==> src/rtl/rf_ctrl_pkg.sv <==
// rf_ctrl_pkg: shared types and constants for the RiSC-16 register-file port controller.
package rf_ctrl_pkg;

  localparam int RF_DATA_W = 16;
  localparam int RF_ADDR_W = 3;

  localparam logic [RF_ADDR_W-1:0] RF_ZERO_REG = 3'b000;

  // Controller sequencing states.
  typedef enum logic [1:0] {
    IDLE  = 2'd0,
    ISSUE = 2'd1,
    RESP  = 2'd2
  } rf_state_e;

endpackage

==> src/rtl/rf_bypass_sel.sv <==
// rf_bypass_sel: per-operand bypass. Replaces the register-file read value with the
// same-transaction write data when the write targets this operand's register
// (never for r0, which always reads zero).
module rf_bypass_sel
  import rf_ctrl_pkg::*;
#(
  parameter int DATA_W = RF_DATA_W,
  parameter int ADDR_W = RF_ADDR_W
) (
  input  logic              wr_en,
  input  logic [ADDR_W-1:0] tgt_addr,
  input  logic [DATA_W-1:0] tgt_data,
  input  logic [ADDR_W-1:0] src_addr,
  input  logic [DATA_W-1:0] rf_data,
  output logic [DATA_W-1:0] rsp_data
);

  logic hit;

  assign hit      = wr_en && (tgt_addr != ADDR_W'(RF_ZERO_REG)) && (tgt_addr == src_addr);
  assign rsp_data = hit ? tgt_data : rf_data;

endmodule

==> src/rtl/rf_port_ctrl.sv <==
// rf_port_ctrl: initiator-side sequencer for the RiSC-16 register file's synchronous port.
// One request (two reads plus an optional write) is captured, issued to the register file
// for one cycle, and the two operands are returned over a valid/ready response channel.
// Build option: define RF_BYPASS_EN to forward same-transaction write data into the
// response (post-write view); without it the response carries pre-write values.
module rf_port_ctrl
  import rf_ctrl_pkg::*;
#(
  parameter int DATA_W = RF_DATA_W,
  parameter int ADDR_W = RF_ADDR_W
) (
  input  logic              clk0,
  input  logic              rst,
  // request channel
  input  logic              req_valid,
  output logic              req_ready,
  input  logic [ADDR_W-1:0] req_src1_addr,
  input  logic [ADDR_W-1:0] req_src2_addr,
  input  logic              req_wr_en,
  input  logic [ADDR_W-1:0] req_tgt_addr,
  input  logic [DATA_W-1:0] req_tgt_data,
  // response channel
  output logic              rsp_valid,
  input  logic              rsp_ready,
  output logic [DATA_W-1:0] rsp_src1_data,
  output logic [DATA_W-1:0] rsp_src2_data,
  // register-file port
  output logic              rf_csb0,
  output logic              rf_werf,
  output logic [ADDR_W-1:0] rf_src1_addr,
  output logic [ADDR_W-1:0] rf_src2_addr,
  output logic [ADDR_W-1:0] rf_tgt_addr,
  output logic [DATA_W-1:0] rf_tgt_data,
  input  logic [DATA_W-1:0] rf_src1_data,
  input  logic [DATA_W-1:0] rf_src2_data
);

  rf_state_e         state;
  rf_state_e         state_next;
  logic              req_fire;

  logic              wr_en_q;
  logic [ADDR_W-1:0] src1_q;
  logic [ADDR_W-1:0] src2_q;
  logic [ADDR_W-1:0] tgt_q;
  logic [DATA_W-1:0] tgt_data_q;

  // State register: synchronous reset drops any in-flight transaction.
  always_ff @(posedge clk0) begin
    // NOTE: sequential state uses non-blocking assignments so every flop samples pre-edge values.
    if (rst) begin
      state <= IDLE;
    end else begin
      state <= state_next;
    end
  end

  // Next-state and handshake/strobe decode; reset forces the strobes inactive at once.
  always_comb begin
    // NOTE: every output gets a default first so no path through the case infers a latch.
    state_next = state;
    req_ready  = 1'b0;
    rsp_valid  = 1'b0;
    rf_csb0    = 1'b1;
    rf_werf    = 1'b1;
    case (state)
      IDLE: begin
        req_ready = 1'b1;
        if (req_valid) state_next = ISSUE;
      end
      ISSUE: begin
        rf_csb0    = 1'b0;
        rf_werf    = !wr_en_q;
        state_next = RESP;
      end
      RESP: begin
        rsp_valid = 1'b1;
        if (rsp_ready) begin
          req_ready  = 1'b1;
          state_next = req_valid ? ISSUE : IDLE;
        end
      end
      default: state_next = IDLE;
    endcase
    if (rst) begin
      req_ready = 1'b0;
      rsp_valid = 1'b0;
      rf_csb0   = 1'b1;
      rf_werf   = 1'b1;
    end
  end

  assign req_fire = req_valid && req_ready;

  // Holding registers: capture the request fields on accept.
  always_ff @(posedge clk0) begin
    // NOTE: holding registers are cleared on reset so the register-file pins come up defined.
    if (rst) begin
      wr_en_q    <= 1'b0;
      src1_q     <= '0;
      src2_q     <= '0;
      tgt_q      <= '0;
      tgt_data_q <= '0;
    end else if (req_fire) begin
      wr_en_q    <= req_wr_en;
      src1_q     <= req_src1_addr;
      src2_q     <= req_src2_addr;
      tgt_q      <= req_tgt_addr;
      tgt_data_q <= req_tgt_data;
    end
  end

  assign rf_src1_addr = src1_q;
  assign rf_src2_addr = src2_q;
  assign rf_tgt_addr  = tgt_q;
  assign rf_tgt_data  = tgt_data_q;

`ifdef RF_BYPASS_EN
  rf_bypass_sel #(.DATA_W(DATA_W), .ADDR_W(ADDR_W)) u_byp_src1 (
    .wr_en    (wr_en_q),
    .tgt_addr (tgt_q),
    .tgt_data (tgt_data_q),
    .src_addr (src1_q),
    .rf_data  (rf_src1_data),
    .rsp_data (rsp_src1_data)
  );

  rf_bypass_sel #(.DATA_W(DATA_W), .ADDR_W(ADDR_W)) u_byp_src2 (
    .wr_en    (wr_en_q),
    .tgt_addr (tgt_q),
    .tgt_data (tgt_data_q),
    .src_addr (src2_q),
    .rf_data  (rf_src2_data),
    .rsp_data (rsp_src2_data)
  );
`else
  assign rsp_src1_data = rf_src1_data;
  assign rsp_src2_data = rf_src2_data;
`endif

endmodule

==> config.mk <==
export PLATFORM = ihp-sg13g2
export DESIGN_NAME = rf_port_ctrl
export DESIGN_NICKNAME = d
export VERILOG_FILES = /design/src/rtl/rf_ctrl_pkg.sv /design/src/rtl/rf_bypass_sel.sv /design/src/rtl/rf_port_ctrl.sv
export SDC_FILE = /design/constraint.sdc
export NUM_CORES = 1
export LEC_CHECK = 0
export ABC_AREA = 1
export BUFFER_PORTS_ARGS = -buffer_cell sg13g2_buf_4
export CAP_MARGIN = 20
export CORE_UTILIZATION = 35
export CTS_BUF_LIST = sg13g2_buf_16
export CTS_CLUSTER_SIZE = 6
export DETAILED_ROUTE_END_ITERATION = 12
export PLACE_DENSITY = 0.75
export SLEW_MARGIN = 40
export SYNTH_ARGS = -nofsm -noshare
export SYNTH_HDL_FRONTEND = slang
export SYNTH_SLANG_ARGS = --single-unit
==> constraint.sdc <==
create_clock -name clk0 -period 0.9 [get_ports clk0]
set_clock_uncertainty 0.1 [all_clocks]
set_input_delay 0.045 -clock clk0 [delete_from_list [all_inputs] [get_ports clk0]]
set_output_delay 0.045 -clock clk0 [all_outputs]
set_load 0.01 [all_outputs]
[After elaboration in Yosys (flattened, before gate mapping)]
Index checks and enable logic that the tools add are counted.
Widths: inputs -> output; s select.
Storage, ports and cells
  input bits: 62
  register bits after elaboration: 28
Operators by class
  equality and inequality tests: 4
  reduce and logical (&&, ||, !) cells: 4
  multiplexer cells: 13
Operators with widths (number)
  $mux 1: 9
  $pmux 2 s3: 1
  $mux 2: 2
  $ne 2x2->1 const B: 2
  $eq 2x1->1 const B: 1
  $eq 2x2->1 const B: 1
  $logic_not 2->1: 1
  $pmux 1 s2: 1
  $reduce_and 2->1: 1
  $logic_and 1x1->1: 1
  $logic_not 1->1: 1

[Depth between registers and ports, before layout]
Gate-level depths: netlist of the first run.
  depth after elaboration: 4
  gate-level depth with buffers: 8
  mapped depth without buffers: 6

[Worst setup path before layout of the first run]
OpenSTA, ideal clock, no wires.
  path type: flip-flop to flip-flop
  from: reg state[0]
  to: reg src1_q[0], in the netlist rf_src1_addr[0]
  stages on the path, launching flop included: 6
  slack: 0.056 ns
  arrival time: 0.626 ns
  setup time: 0.118 ns
  path through: dfrbpq_1 > nor2_2 > buf_4 > buf_4 > nand4_1 > nor2b_1
Between the ends
  word-level cells in the longest chain between the ends: 4
RTL lines
  from (decl): RTL line rf_port_ctrl.sv:38  | rf_state_e state;
  from (signal assigned): RTL line rf_port_ctrl.sv:54  | state <= state_next;
  $eq 2x2->1 or $logic_not 2->1 (tied branches): RTL line rf_port_ctrl.sv:66  | case (state)
  $pmux 1 s2 (*): RTL line rf_port_ctrl.sv:66
  $mux 1 (*): RTL line rf_port_ctrl.sv:85  | if (rst) begin
  $logic_and 1x1->1 (*): RTL line rf_port_ctrl.sv:93  | assign req_fire = req_valid && req_ready;
  to (signal assigned): RTL line rf_port_ctrl.sv:106  | src1_q <= req_src1_addr;
  to (decl): RTL line rf_port_ctrl.sv:43  | logic [ADDR_W-1:0] src1_q;
Every way passes the cells marked *; elsewhere a longest branch is shown, timed or not.
A chain may end at the register's enable or synchronous reset.

[Final worst setup path of the first run]
  from: reg state[0]
  to: reg tgt_data_q[15], in the netlist rf_tgt_data[15]
Between the ends
  word-level cells in the longest chain between the ends: 4
RTL lines
  $eq 2x2->1 or $logic_not 2->1 (tied branches): RTL line rf_port_ctrl.sv:66
  $pmux 1 s2 (*): RTL line rf_port_ctrl.sv:66
  $mux 1 (*): RTL line rf_port_ctrl.sv:85
  $logic_and 1x1->1 (*): RTL line rf_port_ctrl.sv:93
  to (signal assigned): RTL line rf_port_ctrl.sv:109  | tgt_data_q <= req_tgt_data;
  to (decl): RTL line rf_port_ctrl.sv:46  | logic [DATA_W-1:0] tgt_data_q;
Marks and branches as above.

==> results.md, run 1 <==
- TritonCTS clock tree: done
- Global-route wire length before repair: 11.64 mm
- Hold Violations, Final: 0
- Tap cells: 0
- Tightest Pin Transition: 152.0 ps
- Sequential area share after synthesis: 44.50%
- Cells after Synth: 244
- Setup crit end kind: flop
- Post-layout net count: 419
- Hold Path Origin: req_tgt_addr[0]
- PwrDens: 712.0 mW/mm2
- Htree depth: 2
- Critical path peak fanout: 8
- Total track usage: 6.637%
- YS warnings: 1
- Initial antenna violation count: 0
- WL Metal3: 3.111 mm
- Reg area: 0.001374 mm2
- Min-Delay Endpoint: rf_tgt_addr[0]
- Synth Cell Area: 0.003083 mm2
- Die width: 128.9 um
- Final Worst Setup Slack: -40.45 ps
- Max clock buf depth: 2
- # fillers: 456
- Data arrival time of the worst path: 850 ps
- Final setup viols: 23
- Crit path launch type: flop
- Final non-filler cell total: 355
- CP Cell Sequence: nor2_2 > nand3_1 > buf_4 > buf_8 > nand2_1 > nand2_1 > nor2b_1
- Initial DRT Pass Iterations: 4
- Number of remaining DRC errors: 0
- Share of cells above drive strength 1: 31.55%
- Reg-to-reg endpoint: rf_tgt_data[15]
- Std cell rows: 24
- Min Hold Slack: 81.58 ps
- Commonest non-fill, non-tap cell in the layout: buf_4
- Placer Congestion: 0.5041
- Design area: 0.005077 mm2
- Vias in the first global route: 1636
- Antenna Cells: 0
- Buffers on Ports: 58
- Post-Syn Area per Cell: 12.63 um2
- Most frequent cells in the layout: buf_4, inv_1, dlygate4sd3_1
- Clk slew on worst S/H paths: 20 ps
- DRT Metal2 WL: 4.774 mm
- Most Frequent Cell on Critical Path: nand2_1
- Max incr delay on CP: 180 ps
- Max-fanout violation count: 0
- Max_cap viols: 0
- Io pins: 123
- Die ar.: 0.01660 mm2
- HP Class: primary input to flop
- Reg2reg setup slack: -40 ps
- Placed cell count: 307
- Placed standard-cell area: 0.003925 mm2
- Tcrit/Tclk final: 104.5%
- Core ar.: 0.008448 mm2
- Die Ht: 128.9 um
- Max frequency: 1063 MHz
- Hold Path Stages: 4
- Syn-to-layout area delta: 64.69%
- Max Transition Viols Final: 0
- Clock Latency Late Sink: 130 ps
- Failing checks: setup timing
- Initial DRC Count: 82
- Final min period: 940.4 ps
- Number of synthesized register bits: 28
- Num CTS Buffers: 5
- Routed length per instance: 22.57 um
- CP max stage cell: dfrbpq_2
- Post-route ant nets: 0
- CTS Root Cell: buf_16
- Worst R2R Start: state[0]
- Drt via density: 4.454
- Multi-input logic area: 0.001058 mm2
- Metal4 wire length: 126 um
- Max-slew headroom: 93.94%
- Post-Route WL: 8.012 mm
- Cells on worst reg2reg path: 7
- Unrepaired setup endpoints after global routing: true
- Pin count of the biggest net entering global routing: 9
- Status: finished with violations
- Vias post-DR: 1581
- Clock Sinks: 28
- Total grt overflow: 0
- CP required: 810 ps
- Post-detail-place hpwl: 5.280 mm
- Static Leak: 0.2601 uW
- Distinct cells, synth: 16
- Initial Util: 36.49%
- WS Path Type: flop to flop
- Maximum VDD drop: 6.064 mV
worst max-delay path, delay by kind of cell, from the launching register on:
family	cells	cell delay (ps)
buf+inv	2	210
flops	1	180
simple gates	5	330
cell families (layout without fill, tap and decap cells):
group                  Yosys count  after routing  synth area share (%)
DFF                             28             28                 44.50
buffers and inverters          103            187                 23.90
and+or+nand+nor                111            111                 31.08
AOI/OAI and AO/OA                1              1                0.2943
other                            1             28                0.2354
how the worst max path moves through the flow:
stage                     slack, ps  depth (start not counted)     start               to
final                           -40                          7  state[0]  rf_tgt_data[15]
after global routing           -120                          7  state[0]  rf_tgt_data[15]
after detailed placement        -50                          7  state[0]   rf_tgt_data[8]
after CTS                       -30                          7  state[0]   rf_tgt_data[5]
after floorplan                  60                          5  state[0]  rf_src1_addr[0]
after global placement          -20                          5  state[0]   rf_tgt_data[5]
routing by layer:
layer	global-route usage (%)	vias up	part of all wire, %
Metal1	-	913	-
Metal2	18.21	644	60
Metal3	9.395	24	39
Metal4	0	0	1.6
Metal5	0	-	0
flip-flops by register name (all words and copies together), names as in the netlist:
register,flops
wr_en_q,1
state,2
rf_src1_addr,3
rf_tgt_data,16
rf_tgt_addr,3
rf_src2_addr,3
area by class of cell:
cell class / instances / area share (%)
Inverter: 57 / 6.219
Tie cell: 28 / 4.003
Timing Repair Buffer: 125 / 37.42
Multi-Input combinational cell: 112 / 20.84
Sequential cell: 28 / 27.06
Clock buffer: 5 / 4.467
per-stage QoR:
| stage | total power, uW | worst slack (ps) | TNS (ps) | utilization (%) |
|---|---|---|---|---|
| after floorplan | 2091 | 56.29 | 0 | - |
| after global placement | 2253 | -22.21 | -86.80 | 46.46 |
| after detailed placement | 2262 | -53.62 | -495.9 | 46.46 |
| after CTS | 3593 | -32.75 | -654.3 | 57.43 |
| after global routing | 3760 | -121.4 | -2431 | 60.09 |
| final | 3615 | -40.45 | -385.0 | 60.09 |
power breakdown:
part	switching, uW	total (uW)	internal, uW
Sequential	28.8	1820	1790
Clock	339	1150	809
Combinational	258	645	387
cells in the mapped netlist:
cell	count	area share (%)
nand3_1	2	0.59
nor2b_1	26	7.7
nor2_1	1	0.24
buf_4	5	2.4
buf_8	3	2.3
o21ai_1	1	0.29
buf_1	34	8.0
inv_1	57	10
dfrbpq_1	28	44
nor2_2	1	0.35
nand2b_1	1	0.29
nand2_1	53	12
buf_2	4	1.2
nand4_1	26	9.2
and2_1	1	0.29
tiehi	1	0.24
repair_timing:
action / in CTS / in global routing
hold endpoints to repair: 32 / 0
resized for setup: 30 / 24
setup buffers: 4 / 7
pin swaps: 5 / 4
hold buffers: 32 / 0
endpoints found under the setup margin: 22 / 29
No activity file was read; power rests on OpenSTA's default activity.
==> run 2, diff against run 1 <==
- CORE_UTILIZATION: 35 -> 38
- PLACE_DENSITY: 0.75 -> 0.8
==> run 2 against run 1 <==
  * The flow still finishes with violations (setup timing)
  * First-iteration DRC count decreased by 21%
  * Non-clock buffer count unchanged
  * Via count grew 1.1%
  * Largest cell class unchanged
  * Hold slack improved by 3.3 ps
  * Flip-flop and latch count is the same
  * Cell area decreased by 1.5%
  * Sequential power barely moved
  * Register-to-register slack barely moved
  * Critical path depth stayed put
==> results.md, run 2 (synthesis gave the netlist of run 1 again) <==
- Static Leak: 0.2262 uW (was 0.2601 uW)
- Std cell rows: 23 (was 24)
- Clk slew on worst S/H paths: 20 ps (about the same)
- Core ar.: 0.007804 mm2 (was 0.008448 mm2)
- Util after Layout: 64.08% (was 60.09%)
- Most frequent cells in the layout: buf_4, inv_1, dlygate4sd3_1 (unchanged)
- WL Metal3: 3.267 mm (was 3.111 mm)
- PwrDens: 717.6 mW/mm2 (was 712.0 mW/mm2)
- Max Transition Viols Final: 0 (unchanged)
- Total track usage: 7.004% (was 6.637%)
- Initial DRT Pass Iterations: 4 (unchanged)
- Post-Route WL: 7.874 mm (was 8.012 mm)
- Tightest Pin Transition: 163.5 ps (was 152.0 ps)
- Hold Path Origin: rst (was req_tgt_addr[0])
- TritonCTS clock tree: done (unchanged)
- Global-route wire length before repair: 11.79 mm (was 11.64 mm)
- Htree depth: 2 (unchanged)
- Data arrival time of the worst path: 870 ps (was 850 ps)
- Max-fanout violation count: 0 (unchanged)
- Placed standard-cell area: 0.003959 mm2 (was 0.003925 mm2)
- Reg-to-reg endpoint: rf_src2_addr[0] (was rf_tgt_data[15])
- Post-detail-place hpwl: 4.904 mm (was 5.280 mm)
- Placer Congestion: 0.4902 (was 0.5041)
- Critical path peak fanout: 8 (unchanged)
- Design area: 0.005000 mm2 (was 0.005077 mm2)
- Min-Delay Endpoint: rf_tgt_data[7] (was rf_tgt_addr[0])
- Buffers on Ports: 58 (unchanged)
- DRT Metal2 WL: 4.346 mm (was 4.774 mm)
- Setup crit end kind: flop (unchanged)
- Max clock buf depth: 2 (unchanged)
- Metal4 wire length: 260 um (was 126 um)
- Status: finished with violations (unchanged)
- Number of remaining DRC errors: 0 (unchanged)
- Final min period: 953.6 ps (was 940.4 ps)
- Drt via density: 4.504 (was 4.454)
- Final setup viols: 22 (was 23)
- Final non-filler cell total: 355 (unchanged)
- Num CTS Buffers: 5 (unchanged)
- Reg2reg setup slack: -50 ps (was -40 ps)
- Initial DRC Count: 65 (was 82)
- Die Ht: 125.1 um (was 128.9 um)
- Antenna Cells: 0 (unchanged)
- Worst R2R Start: state[0] (unchanged)
- CP required: 810 ps (about the same)
- Placed cell count: 309 (was 307)
- Io pins: 123 (unchanged)
- Max_cap viols: 0 (unchanged)
- Vias in the first global route: 1677 (was 1636)
- Unrepaired setup endpoints after global routing: true (unchanged)
- Initial antenna violation count: 0 (unchanged)
- Maximum VDD drop: 8.190 mV (was 6.064 mV)
- Crit path launch type: flop (unchanged)
- HP Class: primary input to flop (unchanged)
- WS Path Type: flop to flop (unchanged)
- Setup TNS: -730.4 ps (was -385.0 ps)
- Post-layout net count: 419 (unchanged)
- Die width: 125.1 um (was 128.9 um)
- Max-slew headroom: 93.48% (was 93.94%)
- Hold Violations, Final: 0 (unchanged)
- Initial Util: 39.50% (was 36.49%)
- Max reg flops: 16 (unchanged)
- Syn-to-layout area delta: 62.21% (was 64.69%)
- Die ar.: 0.01564 mm2 (was 0.01660 mm2)
- Hold Path Stages: 4 (unchanged)
- CTS Root Cell: buf_16 (unchanged)
- Clock Sinks: 28 (unchanged)
- Routed length per instance: 22.18 um (was 22.57 um)
- Total grt overflow: 0 (unchanged)
- Pre-CTS setup slack: -50.83 ps (was -53.62 ps)
- Failing checks: setup timing (unchanged)
- Tap cells: 0 (unchanged)
- Share of cells above drive strength 1: 31.27% (was 31.55%)
- Max frequency: 1049 MHz (was 1063 MHz)
- Pin count of the biggest net entering global routing: 9 (unchanged)
- Final Worst Setup Slack: -53.64 ps (was -40.45 ps)
- Commonest non-fill, non-tap cell in the layout: buf_4 (unchanged)
- Cells on worst reg2reg path: 7 (unchanged)
- Post-route ant nets: 0 (unchanged)
- Clock Latency Late Sink: 130 ps (about the same)
- Tcrit/Tclk final: 106.0% (was 104.5%)
- Vias post-DR: 1599 (was 1581)
==> run 2: changes by cell type in the layout (fill, tap and decap cells not counted) <==
cell,previous run,this run
buf_16,7,6
nand2_2,24,29
buf_2,6,4
buf_1,14,20
buf_8,11,8
inv_2,0,1
inv_4,1,0
nand2_1,29,24
==> run 2: worst max-delay path by stage <==
stage                     startpoint               to  slack (ps)  cells past startpoint
after global routing        state[0]   rf_tgt_data[7]        -100                      7
after global placement      state[1]  rf_tgt_data[14]         -40                      5
after detailed placement    state[0]  rf_src2_addr[0]         -50                      7
final                       state[0]  rf_src2_addr[0]         -50                      7
after CTS                   state[0]  rf_src2_addr[0]         -60                      7
after floorplan             state[0]  rf_src1_addr[0]          60                      5
==> run 2: routing by layer <==
metal	share of wire, %	GRT usage (%)	vias to the layer above
Metal3	41	10.50	30
Metal1	-	-	910
Metal2	55	18.33	659
Metal4	3.3	0.2131	0
Metal5	0	0	-
==> run 2: per-stage QoR <==
| stage | hold WS, ps | power (uW) |
|---|---|---|
| after floorplan | 56.92 | 2091 |
| after global placement | -9.960 | 2257 |
| after detailed placement | -9.960 | 2266 |
| after CTS | 74.77 | 3584 |
| after global routing | 89.35 | 3718 |
| final | 84.89 | 3589 |
==> run 2: area by class of cell <==
class                   count  area [um2]
tie cells                  28       203.2
fillers                   390        2803
flip-flops and latches     28        1374
clock buffers               5       226.8
inverters                  57       312.1
multi-input cells         112        1076
repair buffers            125        1809
==> run 2: power by group <==
part	total [uW]	internal, uW	switching (uW)
clock	1150	809	343
sequential	1820	1790	28.2
combinational	616	359	257
==> run 2: worst max-delay path, stage by stage, from the launching register on <==
cell      delay, ps
dfrbpq_2        180
nor2_2           60
nand3_1         130
buf_4           130
buf_8            90
nand2_2          30
nand2_1          40
nor2b_1          60
==> run 2: timing repair <==
| item | CTS | global route |
|---|---|---|
| pin swaps | 3 | 6 |
| hold endpoints to repair | 32 | 0 |
| gates resized for setup | 26 | 20 |
| hold buffers | 32 | 0 |
| setup endpoints to repair | 27 | 30 |
| setup buffers | 5 | 7 |
